### src/rtl/dsp_pkg.sv
// Shared types and default constants for the chorus delay-line datapath.
package dsp_pkg;

  typedef enum logic [2:0] {
    S_IDLE,
    S_WRITE,
    S_READ,
    S_WAIT,
    S_OUT
  } seq_state_t;

  localparam int DSP_BUF_DEPTH = 4410;
  localparam int DSP_AVG_DELAY = 882;
  localparam int DSP_PKT_WIDTH = 16;

endpackage

### src/rtl/delay_addr_calc.sv
// Clamped LFO delay and circular read address behind the write pointer.
module delay_addr_calc
  import dsp_pkg::*;
#(
  parameter int BUF_DEPTH  = DSP_BUF_DEPTH,
  parameter int AVG_DELAY  = DSP_AVG_DELAY,
  parameter int ADDR_WIDTH = 13
) (
  input  logic [ADDR_WIDTH-1:0] wr_ptr,
  input  logic [15:0]           extra_delay,
  output logic [ADDR_WIDTH-1:0] delay,
  output logic [ADDR_WIDTH-1:0] rd_addr
);

  localparam int MAX_EXTRA = BUF_DEPTH - 1 - AVG_DELAY;

  logic [31:0] extra_c;
  logic [31:0] rd_wrap;

  always_comb begin
    // Clamp keeps delay in 1..BUF_DEPTH-1 so the read never hits the slot being written.
    extra_c = ({16'd0, extra_delay} > 32'(MAX_EXTRA)) ? 32'(MAX_EXTRA) : {16'd0, extra_delay};
    delay   = ADDR_WIDTH'(extra_c + 32'(AVG_DELAY));
    rd_wrap = 32'(wr_ptr) + 32'(BUF_DEPTH) - 32'(delay);
    if (wr_ptr >= delay) rd_addr = wr_ptr - delay;
    else                 rd_addr = ADDR_WIDTH'(rd_wrap);
  end

endmodule

### src/rtl/delay_buf_sequencer.sv
// Per-sample sequencer for the chorus delay RAM: write dry, read wet, strobe to mixer.
module delay_buf_sequencer
  import dsp_pkg::*;
#(
  parameter int PKT_WIDTH  = DSP_PKT_WIDTH,
  parameter int BUF_DEPTH  = DSP_BUF_DEPTH,
  parameter int AVG_DELAY  = DSP_AVG_DELAY,
  parameter int ADDR_WIDTH = 13
) (
  input  logic                  clk_i,
  input  logic                  rst_i,
  input  logic [PKT_WIDTH-1:0]  pkt_i,
  input  logic                  pktChanged_i,
  input  logic [15:0]           extraDelay_i,
  output logic [ADDR_WIDTH-1:0] ramAddr_o,
  output logic                  ramWe_o,
  output logic [PKT_WIDTH-1:0]  ramWData_o,
  input  logic [PKT_WIDTH-1:0]  ramRData_i,
  output logic [PKT_WIDTH-1:0]  pktDelayed_o,
  output logic                  pktDelayedChanged_o,
  output logic                  busy_o,
  output logic                  overrun_o
);

  localparam int FILL_W = $clog2(BUF_DEPTH + 1);

  seq_state_t            state;
  logic [ADDR_WIDTH-1:0] wr_ptr, rd_addr, delay;
  logic [ADDR_WIDTH-1:0] calc_delay, calc_rd;
  logic [FILL_W-1:0]     fill_cnt;
  logic                  primed;

  // wr_ptr only moves in READ, so the read address can be resolved at accept time.
  delay_addr_calc #(
    .BUF_DEPTH (BUF_DEPTH),
    .AVG_DELAY (AVG_DELAY),
    .ADDR_WIDTH(ADDR_WIDTH)
  ) u_calc (
    .wr_ptr     (wr_ptr),
    .extra_delay(extraDelay_i),
    .delay      (calc_delay),
    .rd_addr    (calc_rd)
  );

  always_ff @(posedge clk_i) begin
    if (rst_i) begin
      state               <= S_IDLE;
      wr_ptr              <= '0;
      rd_addr             <= '0;
      delay               <= '0;
      fill_cnt            <= '0;
      primed              <= 1'b0;
      ramAddr_o           <= '0;
      ramWe_o             <= 1'b0;
      ramWData_o          <= '0;
      pktDelayed_o        <= '0;
      pktDelayedChanged_o <= 1'b0;
      busy_o              <= 1'b0;
      overrun_o           <= 1'b0;
    end else begin
      ramWe_o             <= 1'b0;
      pktDelayedChanged_o <= 1'b0;
      unique case (state)
        S_IDLE, S_OUT: begin
          if (pktChanged_i) begin
            state      <= S_WRITE;
            busy_o     <= 1'b1;
            delay      <= calc_delay;
            rd_addr    <= calc_rd;
            ramAddr_o  <= wr_ptr;
            ramWe_o    <= 1'b1;
            ramWData_o <= pkt_i;
          end else begin
            state  <= S_IDLE;
            busy_o <= 1'b0;
          end
        end
        S_WRITE: begin
          state     <= S_READ;
          ramAddr_o <= rd_addr;
        end
        S_READ: begin
          state  <= S_WAIT;
          wr_ptr <= (wr_ptr == ADDR_WIDTH'(BUF_DEPTH - 1)) ? '0 : wr_ptr + ADDR_WIDTH'(1);
          if (fill_cnt != FILL_W'(BUF_DEPTH)) fill_cnt <= fill_cnt + FILL_W'(1);
          // Priming decision uses the count before this sample was added.
          primed <= 32'(fill_cnt) >= 32'(delay);
        end
        S_WAIT: begin
          state               <= S_OUT;
          pktDelayed_o        <= primed ? ramRData_i : '0;
          pktDelayedChanged_o <= 1'b1;
        end
        default: state <= S_IDLE;
      endcase
      if (pktChanged_i && (state == S_WRITE || state == S_READ || state == S_WAIT))
        overrun_o <= 1'b1;
    end
  end

endmodule
### config.mk
export PLATFORM = asap7
export DESIGN_NAME = delay_buf_sequencer
export DESIGN_NICKNAME = d
export VERILOG_FILES = /design/src/rtl/dsp_pkg.sv /design/src/rtl/delay_addr_calc.sv /design/src/rtl/delay_buf_sequencer.sv
export SDC_FILE = /design/constraint.sdc
export NUM_CORES = 1
export LEC_CHECK = 0
export BUFFER_PORTS_ARGS = -buffer_cell BUFx2_ASAP7_75t_R
export CORE_ASPECT_RATIO = 1.75
export CORE_UTILIZATION = 53
export CORNER = TC
export CTS_CLUSTER_SIZE = 10
export DETAILED_ROUTE_END_ITERATION = 16
export MAX_ROUTING_LAYER = M5
export PLACE_DENSITY = 0.76
export RECOVER_POWER = 25
export SYNTH_ARGS = -nofsm -noshare
export SYNTH_HDL_FRONTEND = slang
export SYNTH_SLANG_ARGS = --single-unit
### constraint.sdc
# times in ps, capacitances in fF
create_clock -name clk_i -period 865 [get_ports clk_i]
set_input_delay 86.5 -clock clk_i [delete_from_list [all_inputs] [get_ports clk_i]]
set_output_delay 86.5 -clock clk_i [all_outputs]
set_load 2 [all_outputs]
### Word level (Yosys, flattened, before mapping)

Index checks and enable logic that the tools add are counted.

| word-level totals | value |
|---|---|
| flip-flop bits (word level) | 105 |
| output and inout bits | 49 |

| operators by class | value |
|---|---|
| add/subtract/negate cells | 6 |
| magnitude comparators | 3 |
| equality and inequality tests | 7 |
| multiplexer cells | 10 |
| bitwise logic cells | 1 |
| reduce and logical (&&, ||, !) cells | 10 |

Operators with widths:

| cell | count |
|---|---|
| 13-bit 2-to-1 mux | 4 |
| 13-bit by 1-bit adder with 13-bit output (second input constant) | 2 |
| 13-bit >= comparator | 2 |
| 13-bit one-hot mux with 2 select lines | 1 |
| 13-bit subtractor | 2 |
| 16-bit by 12-bit > comparator with 1-bit output (second input constant) | 1 |
| 16-bit 2-to-1 mux | 1 |
| 13-bit by 10-bit adder with 13-bit output (second input constant) | 1 |
| 13-bit adder (second input constant) | 1 |
| 13-bit == test (second input constant) | 1 |
| 13-bit != test (second input constant) | 1 |
| 3-bit one-hot mux with 4 select lines | 1 |
| 3-bit by 2-bit == test with 1-bit output (second input constant) | 2 |
| 2-bit AND reduction | 3 |
| 2-bit OR reduction | 2 |
| 3-bit by 1-bit == test with 1-bit output (second input constant) | 1 |
| 3-bit == test (second input constant) | 1 |
| 3-bit logical NOT | 1 |
| 1-bit 2-to-1 mux | 3 |
| 1-bit logical OR | 2 |
| 2-bit != test (second input constant) | 1 |
| 2-bit nonzero test | 1 |
| 1-bit logical AND | 1 |
| 1-bit inverter | 1 |

### Longest topological paths before layout

Gate-level depths: netlist of the first run.

| logic depth | value |
|---|---|
| depth after elaboration | 5 |
| gate-level depth with buffers | 18 |
| depth with buffers taken out | 16 |

### Cells and area by module

A second synthesis of the first run with hierarchy kept.

| unflattened totals | value |
|---|---|
| cell total of the unflattened synthesis | 752 |
| area total of the unflattened synthesis | 95.791 µm² |

By module, submodules not included:

| module | instances | cells an instance | area each (µm²) |
|---|---|---|---|
| delay_buf_sequencer | 1 | 493 | 66.091 |
| delay_addr_calc | 1 | 259 | 29.699 |

### Worst setup path before layout of the first run

Ideal clock, no wire load.

| timing | value |
|---|---|
| kind | input to register |
| start point | input port extraDelay_i[12] |
| end point | register rd_addr[9] |
| data arrival time | 592.1 ps |
| slack | 266.6 ps |
| stages | 18 |
| buffers on the path | 2 |
| cell sequence | OR4x1 BUFx6f OR3x1 OA21x2 BUFx2 OR2x2 OR3x1 AO21x1 NAND2x1 FAx1 MAJx2 AOI221x1 MAJx2 AO221x1 XNOR2x2 OA21x2 AND3x1 OR3x1 |

| on the way | value |
|---|---|
| word-level cells in the longest chain between the ends | 5 |
| elaborated cells between the ends (all ways) | 7 |
| those cells by class | add/sub: 3; order compare: 2; mux: 2 |

Ends and longest elaborated chain:

| element | line | source |
|---|---|---|
| from (decl) | delay_buf_sequencer.sv:14 | `input logic [15:0] extraDelay_i,` |
| 16-bit by 12-bit > comparator with 1-bit output | delay_addr_calc.sv:22 | `extra_c = ({16'd0, extra_delay} > 32'(MAX_EXTRA)) ? 32'(MAX_EXTRA) : {16'd0, extra_delay};` |
| 13-bit 2-to-1 mux (*) | delay_addr_calc.sv:22 |  |
| 13-bit by 10-bit adder with 13-bit output (*) | delay_addr_calc.sv:23 | `delay = ADDR_WIDTH'(extra_c + 32'(AVG_DELAY));` |
| 13-bit subtractor, or another cell as far along | delay_addr_calc.sv:24 | `rd_wrap = 32'(wr_ptr) + 32'(BUF_DEPTH) - 32'(delay);` |
| 13-bit 2-to-1 mux (*) | delay_addr_calc.sv:25 | `if (wr_ptr >= delay) rd_addr = wr_ptr - delay;` |
| to (signal assigned) | delay_buf_sequencer.sv:69 | `rd_addr <= calc_rd;` |
| to (decl) | delay_buf_sequencer.sv:28 | `logic [ADDR_WIDTH-1:0] wr_ptr, rd_addr, delay;` |

Mark *: on every way between the ends. The rest lies on a longest branch, timed or not.
A chain may end at the register's enable or synchronous reset.

### Final worst setup path of the first run

| timing | value |
|---|---|
| start point | input port extraDelay_i[12] |
| end point | register rd_addr[6] |

The elaborated chain is that of the path after synthesis.

==> results of run 1 <==
-- critical path, delay by kind of cell --
| family | cells | cell delay, ps |
|---|---|---|
| AND/OR/NAND/NOR | 6 | 252 |
| AO/OA/AOI/OAI | 5 | 220 |
| buffers and inverters | 2 | 32 |
| adder cells (fa/ha/maj) | 1 | 46 |
-- layout by cell type, fill, tap and decap left out, types with 5 or more instances in the layout --
cell type | synthesis | routed
BUFx2_ASAP7_75t_R | 34 | 101
AO32x1_ASAP7_75t_R | 18 | 18
MAJx2_ASAP7_75t_R | 11 | 11
OR4x1_ASAP7_75t_R | 5 | 5
AO221x1_ASAP7_75t_R | 12 | 12
AOI211x1_ASAP7_75t_R | 7 | 7
OR5x1_ASAP7_75t_R | 5 | 5
AO21x1_ASAP7_75t_R | 31 | 31
AND2x2_ASAP7_75t_R | 26 | 26
AND4x1_ASAP7_75t_R | 7 | 7
XNOR2x2_ASAP7_75t_R | 24 | 24
AND3x1_ASAP7_75t_R | 38 | 38
XNOR2x1_ASAP7_75t_R | 5 | 5
AND5x1_ASAP7_75t_R | 5 | 5
XOR2x2_ASAP7_75t_R | 13 | 13
OA22x2_ASAP7_75t_R | 13 | 13
DFFHQNx1_ASAP7_75t_R | 105 | 105
NAND2x1_ASAP7_75t_R | 51 | 51
INVx1_ASAP7_75t_R | 102 | 101
OA211x2_ASAP7_75t_R | 46 | 46
OA21x2_ASAP7_75t_R | 27 | 27
AOI21x1_ASAP7_75t_R | 10 | 10
NOR2x1_ASAP7_75t_R | 35 | 35
OA31x2_ASAP7_75t_R | 6 | 6
FAx1_ASAP7_75t_R | 9 | 9
OR2x2_ASAP7_75t_R | 36 | 36
OR3x1_ASAP7_75t_R | 28 | 28
BUFx4_ASAP7_75t_R | 2 | 9
OAI21x1_ASAP7_75t_R | 11 | 11
-- where the power goes --
group / total, uW / internal, uW / switching (uW)
Clock: 85.3 / 38.2 / 47.1
Combinational: 80.2 / 39.1 / 41.0
Sequential: 164 / 158 / 6.11
-- final cells by class --
| type | instances | area (sq um) |
|---|---|---|
| Clock buffer | 14 | 1.74 |
| Inverter | 103 | 4.53 |
| Fill cell | 954 | 74.6 |
| Multi-Input combinational cell | 509 | 58.0 |
| Timing Repair Buffer | 101 | 7.39 |
| Clock inverter | 2 | 0.204 |
| Sequential cell | 105 | 30.6 |
| Tap cell | 132 | 3.85 |
-- metrics by stage --
stage               hold WS [ps]  power (uW)  cells  cell area [sq um]
finish                      35.3         330    966                106
global placement            58.3         249    950                104
CTS                         32.7         331    966                106
global route                29.8         339    966                106
floorplan                   56.3         237    762               97.1
detailed placement          58.1         251    950                104
-- metal layers --
| layer | GRT usage, % | up-vias | part of all wire, % |
|---|---|---|---|
| M1 | - | 2743 | - |
| M2 | 18.7 | 3840 | 33 |
| M3 | 24.2 | 330 | 57 |
| M4 | 1.44 | 73 | 5.6 |
| M5 | 3.26 | 0 | 3.9 |
| M6 | - | 0 | 0 |
| M7 | - | - | 0 |
-- cells by family after synthesis --
group | count (synthesis) | share of synthesized area [%]
XOR/XNOR | 42 | 7.01
buffers and inverters | 148 | 8.77
AND/OR/NAND/NOR | 254 | 24.6
flip-flops | 105 | 31.5
adder cells (fa/ha/maj) | 20 | 3.38
AO/OA/AOI/OAI | 193 | 24.7
-- sequential cells by signal, indices dropped and copies added, names as in the netlist, 3 cells and up --
| register | cells |
|---|---|
| delay | 13 |
| pktDelayed_o | 16 |
| ramAddr_o | 13 |
| rd_addr | 13 |
| wr_ptr | 13 |
| ramWData_o | 16 |
| fill_cnt | 13 |
| state | 3 |
-- worst paths after layout --
kind	startpoint	to	slack, ps	cells past startpoint
worst min-delay path	ramRData_i[6]	pktDelayed_o[6]	35	2
worst min register to register	rd_addr[2]	rd_addr[2]	58	1
worst max register to register	wr_ptr[4]	rd_addr[9]	342	13
worst max-delay path	extraDelay_i[12]	rd_addr[6]	273	14
==> impl_metrics.py, run 1 <==
metrics = {
    "run_status": {
        "status": "finished clean",
    },
    "critical_path": {
        "critical_path.max_stage_delay_ps": 85,
        "worst-endpoint-arrival_ps": 645,
        "critPathRequiredTime_ps": 917,
        "timing.setup.critical_path_class": "input port to register",
        "worstPathCellList": "BUFx2, OR4x1, OR4x1, AOI21x1, NOR3x2, OR2x4, NOR2x1, INVx1, FAx1, AO31x2, AO21x1, NAND3x1, OA211x2, AOI211x1",
        "start_kind": "input port",
        "cpMaxStageDelayCell": "AO21x1_ASAP7_75t_R",
        "crit_path_frequent_cell": "OR4x1_ASAP7_75t_R",
        "critical_path_peak_fanout": 19,
        "critPathCaptureType": "register",
    },
    "cells_and_area": {
        "drive_gt1_share_pct": 40.9,
        "final_core_util_pct": 58.8,
        "final_net_count": 889,
        "diodes": 0,
        "area_growth_pct": 9.47,
    },
    "synth": {
        "postSynthAreaPerCell_sq_um": 0.127,
        "syn_nets": 822,
        "netlist_top_cells_count": "105 x DFFHQNx1_ASAP7_75t_R, 102 x INVx1_ASAP7_75t_R, 51 x NAND2x1_ASAP7_75t_R",
        "synth_cell_types": 50,
        "synthMostInstantiatedCell": "DFFHQNx1_ASAP7_75t_R",
        "yosysTopAreaCellShare_pct": 31.5,
        "share_of_flip_flops_with_an_asynchronous_set_or_reset_pct": 0,
        "netlist_top_cells_area": "DFFHQNx1_ASAP7_75t_R 32%, OA211x2_ASAP7_75t_R 5.5%, INVx1_ASAP7_75t_R 4.6%",
        "synth.yosys.warnings": 1,
        "netlist_instances": 762,
        "postSynth.topFlopCell": "DFFHQNx1_ASAP7_75t_R",
        "cell_type_contributing_the_most_total_cell_area_after_synthesis": "DFFHQNx1_ASAP7_75t_R",
        "post_synth_instance_area_sq_um": 97.1,
        "ys_seq_area_share_pct": 31.5,
        "synth_seq_cells": 105,
    },
    "placement": {
        "dp_worst_setup_slack_ps": 204,
        "globalplace.congestion": 0.583,
        "dpl.hpwl_microns": 1580,
        "buffer_ports.inserted": 99,
    },
    "clock_tree": {
        "post_cts_resize_count": 0,
        "cts_setup_buffers": 0,
        "clock_tree.root_cell": "BUFx4_ASAP7_75t_R",
        "clock_sinks": 105,
        "clock_tree.buffer_depth": 2,
        "clkTransAtPathRegs_ps": 30,
        "cts_made_buffers": 9,
        "hold_buffers": 0,
        "h-tree-depth": 3,
        "tritoncts": "done",
        "worstSkewPairLatency_ps": 68,
    },
    "global_route": {
        "grt_pass1_wl_microns": 3170,
        "total_grt_overflow": 0,
        "grt_start_max_net_pins": 71,
        "gr-usage-all-layers_pct": 13.0,
        "first_global_vias": 6683,
    },
    "route": {
        "ant_nets": 0,
        "detail_route.wirelength_microns": 1990,
        "wl_m3_microns": 1140,
        "drt-pass1-iter-count": 4,
        "detail_route.wirelength.m2_microns": 665,
        "dr_drc_count": 0,
        "detailroute.via_count": 6986,
        "drt_iter0_markers": 184,
        "number_of_vias_per_cell_after_detailed_routing": 7.23,
        "detailroute.wirelength.m4_microns": 111,
        "routed_wire_length_per_instance_microns": 2.06,
    },
    "timing": {
        "setup_viol": 0,
        "slew_viol_final": 0,
        "finalSetupTns_ps": 0,
        "worst_clock_skew_ps": 5.70,
        "slew_headroom_pct": 25.6,
        "finalCriticalPeriod_ps": 592,
        "maxClockFrequency_mhz": 1690,
        "layout_setup_ws_ps": 273,
        "period_share_pct": 68.5,
        "final-hold-violation-count": 0,
        "unrepaired_setup_endpoints_after_global_routing": "false",
        "tightestPinTransition_ps": 238,
    },
    "power": {
        "max-vdd-ir-drop_mv": 1.61,
        "powerDensity_nw_per_um2": 3100,
        "total_leakage_power_uw": 0.0994,
    },
    "floorplanning": {
        "die_height_microns": 19.9,
        "fp-row-count": 66,
        "io_pins": 100,
        "core_area_sq_um": 181,
        "design.die.area_sq_um": 243,
        "initial_utilization_pct": 53.7,
        "die_w_microns": 12.2,
    },
    "run": {
        "max_cap_viol_count": 0,
    },
    "min_path": {
        "worst_hold_path_type": "input port to register",
    },
}
No activity file was read; power rests on OpenSTA's default activity.
==> run 2: changes to the inputs <==
--- a/config.mk
+++ b/config.mk
@@ -5,6 +5,7 @@
 export SDC_FILE = /design/constraint.sdc
 export NUM_CORES = 1
 export LEC_CHECK = 0
+export ABC_AREA = 1
 export BUFFER_PORTS_ARGS = -buffer_cell BUFx2_ASAP7_75t_R
 export CORE_ASPECT_RATIO = 1.75
 export CORE_UTILIZATION = 53
@@ -12,7 +13,7 @@
 export CTS_CLUSTER_SIZE = 10
 export DETAILED_ROUTE_END_ITERATION = 16
 export MAX_ROUTING_LAYER = M5
-export PLACE_DENSITY = 0.76
+export PLACE_DENSITY = 0.78
 export RECOVER_POWER = 25
 export SYNTH_ARGS = -nofsm -noshare
 export SYNTH_HDL_FRONTEND = slang
==> constraint.sdc (replaced) <==
# times in ps, capacitances in fF
create_clock -name clk_i -period 496 [get_ports clk_i]
set_input_delay 49.6 -clock clk_i [delete_from_list [all_inputs] [get_ports clk_i]]
set_output_delay 49.6 -clock clk_i [all_outputs]
set_load 2 [all_outputs]
==> run 2 against run 1 <==
  * Routed wire length grew 2.6%
  * First-iteration DRC count decreased by 28%
  * Non-clock buffer count increased by 91
  * Core utilization up 5.1 points
  * Critical path depth rose by 4
  * Synthesized cell count rose by 16%
  * Global-route usage shrank 0.18 points
  * Worst setup slack got worse by 240 ps
  * Via count rose by 9.8%
  * Largest cell class unchanged
  * Largest power group unchanged
==> impl_metrics.py, run 2 <==
metrics = {
    "clock_tree": {
        "clock_sinks": 105,
        "cts_setup_buffers": 0,
        "tritoncts": "done",
        "clock_tree.buffer_depth": 2,
        "cts_made_buffers": 9,
        "clock_tree.root_cell": "BUFx4_ASAP7_75t_R",
        "post_cts_resize_count": 0,
        "h-tree-depth": 3,
        "clkTransAtPathRegs_ps": 18,
        "hold_buffers": 0,
        "worstSkewPairLatency_ps": 67,
    },
    "route": {
        "detail_route.wirelength_microns": 2040,
        "drt-pass1-iter-count": 3,
        "ant_nets": 0,
        "drt_iter0_markers": 132,
        "detailroute.via_count": 7668,
        "dr_drc_count": 0,
        "number_of_vias_per_cell_after_detailed_routing": 6.42,
        "routed_wire_length_per_instance_microns": 1.71,
    },
    "global_route": {
        "grt_start_max_net_pins": 57,
        "total_grt_overflow": 0,
        "grt_pass1_wl_microns": 3380,
        "gr-usage-all-layers_pct": 12.8,
        "first_global_vias": 7361,
    },
    "cells_and_area": {
        "layout.cells.most_common_list": "154 x INVx1_ASAP7_75t_R, 105 x DFFHQNx1_ASAP7_75t_R, 101 x BUFx2_ASAP7_75t_R",
        "top_flop_regs": "pktDelayed_o x16, ramWData_o x16",
        "finish.instance_area_sq_um": 124,
        "diodes": 0,
        "sequential_cell_area_in_the_final_layout_sq_um": 30.6,
        "multi_input_comb_area_sq_um": 64.0,
        "finalNonFillerCells": 1195,
        "most_common_cell_after_layout_fill_and_taps_aside": "INVx1_ASAP7_75t_R",
        "drive_gt1_share_pct": 34.7,
        "final_core_util_pct": 63.8,
        "final_net_count": 1115,
        "area_growth_pct": 18.3,
        "layout.filler_cells": 1038,
    },
    "synth": {
        "syn_nets": 946,
        "post_synth_instance_area_sq_um": 105,
        "share_of_flip_flops_with_an_asynchronous_set_or_reset_pct": 0,
        "largest_family_of_logic_cells_by_synthesized_area": "compound AO/OA/AOI/OAI gates",
        "postSynth.topFlopCell": "DFFHQNx1_ASAP7_75t_R",
        "synth.yosys.warnings": 1,
        "yosysTopAreaCellShare_pct": 29.2,
        "netlist_top_cells_area": "DFFHQNx1_ASAP7_75t_R 29%, AOI21x1_ASAP7_75t_R 8.2%, NAND2x1_ASAP7_75t_R 7.1%",
        "post_synth_fa_ha_maj_area_fraction_pct": 1.88,
        "ys_seq_area_share_pct": 29.2,
        "synthMostInstantiatedCell": "INVx1_ASAP7_75t_R",
        "synth-simple-area-share_pct": 27.0,
        "cell_type_contributing_the_most_total_cell_area_after_synthesis": "DFFHQNx1_ASAP7_75t_R",
        "netlist_top_cells_count": "157 x INVx1_ASAP7_75t_R, 105 x DFFHQNx1_ASAP7_75t_R, 85 x NAND2x1_ASAP7_75t_R",
        "synth_cell_types": 39,
        "netlist_instances": 886,
        "synth_seq_cells": 105,
        "synth-xor-area-share_pct": 4.59,
        "synth-compound-area-share_pct": 27.6,
        "postSynthAreaPerCell_sq_um": 0.118,
    },
    "critical_path": {
        "critPathRequiredTime_ps": 542,
        "critPathCaptureType": "register",
        "cp-startpoint": "extraDelay_i[4]",
        "rr_startpoint": "wr_ptr[2]",
        "critical_path_peak_fanout": 6,
        "worst-endpoint-arrival_ps": 506,
        "start_kind": "input port",
        "worst-r2r-cell-count": 15,
        "timing.setup.critical_path_class": "input port to register",
        "cpMaxStageDelayCell": "FAx1_ASAP7_75t_R",
        "critical_path.max_stage_delay_ps": 103,
        "worstPathCellList": "BUFx2, NOR2x2, NAND2x1, NOR2x1, OAI21x1, AOI21x1, OAI21x1, NAND2x1, INVx1, FAx1, AND2x2, INVx2, OAI21x1, AOI21x1, NAND2x1, AOI21x1, OAI21x1, AOI21x1",
    },
    "placement": {
        "globalplace.congestion": 0.589,
        "placedInstanceArea_sq_um": 122,
        "placedCellCount": 1180,
        "dpl.hpwl_microns": 1710,
        "buffer_ports.inserted": 99,
    },
    "power": {
        "internal_power_uw": 423,
        "total_leakage_power_uw": 0.123,
        "combinational_power_share_pct": 24.2,
        "power_spent_charging_and_discharging_nets_uw": 172,
        "max-vdd-ir-drop_mv": 4.83,
        "powerDensity_nw_per_um2": 4800,
        "power.share.switching_pct": 28.9,
        "share_clk_of_total_power_pct": 28.9,
        "seq_pwr_share_pct": 46.8,
    },
    "min_path": {
        "worst_hold_path.num_cells": 2,
        "worst_hold_path_type": "input port to register",
        "min-delay-start": "pkt_i[0]",
    },
    "run": {
        "max_cap_viol_count": 0,
    },
    "floorplanning": {
        "io_pins": 100,
        "core_area_sq_um": 194,
        "die_w_microns": 12.6,
        "die_height_microns": 20.6,
        "fp-row-count": 68,
        "initial_utilization_pct": 54.0,
        "design.die.area_sq_um": 260,
    },
    "timing": {
        "slew_viol_final": 0,
        "slew_headroom_pct": 58.4,
        "tightestPinTransition_ps": 133,
        "finalCriticalPeriod_ps": 460,
        "period_share_pct": 92.7,
        "finalSetupTns_ps": 0,
        "maxClockFrequency_mhz": 2180,
        "unrepaired_setup_endpoints_after_global_routing": "false",
        "hold_slack_ps": 5.29,
        "final-hold-violation-count": 0,
        "worst_clock_skew_ps": 4.33,
        "setup_viol": 0,
    },
    "run_status": {
        "status": "finished clean",
    },
}
==> run 2: path summary, 6_finish.rpt <==
check	endpoint	slack [ps]
setup / recovery	rd_addr[11]	36
hold / removal	ramWData_o[0]	5
setup reg to reg	rd_addr[11]	89
hold reg to reg	delay[0]	67
==> run 2: kinds of logic (layout without fill, tap and decap cells) <==
group                    after synthesis  in the layout
XOR/XNOR                              30             30
buffers and inverters                199            372
adder cells (fa/ha/maj)               10             10
AO/OA/AOI/OAI                        258            258
AND/OR/NAND/NOR                      284            284
flip-flops                           105            105
==> run 2: per-layer routing <==
| layer | track usage (%) | routed length (microns) | up-vias |
|---|---|---|---|
| M4 | 1.30 | 104 | 57 |
| M7 | - | 0 | - |
| M6 | - | 0 | 0 |
| M5 | 2.54 | 57 | 0 |
| M3 | 24.3 | 1210 | 310 |
| M2 | 18.6 | 671 | 4112 |
| M1 | - | - | 3189 |
==> run 2: area by class of cell <==
type                            count  share of cell area [%]
Timing Repair Buffer              192                    12.6
Multi-Input combinational cell    582                    51.6
Clock inverter                      4                   0.270
Sequential cell                   105                    24.7
Clock buffer                       11                    1.62
Tap cell                          136                    3.20
Inverter                          165                    5.98
==> run 2: critical path: cells and delay by family <==
family	cells	cell delay, ps
simple gates	6	122
buf+inv	3	49
fa+ha+maj	1	103
compound gates	8	178
==> run 2: power groups by stage <==
stage,clock network (uW),registers [uW],logic (uW)
5_1_grt,181,279,152
3_5_place_dp,0,288,145
3_3_place_gp,0,287,144
6_report,172,279,144
4_1_cts,174,279,145
2_1_floorplan,0,287,112
==> run 2: through the flow <==
stage	total power (uW)	setup WS [ps]
after floorplan	399	-30.3
after global placement	431	-26.9
after detailed placement	432	-35.2
after CTS	598	35.9
after global routing	612	14.0
final	595	36.2
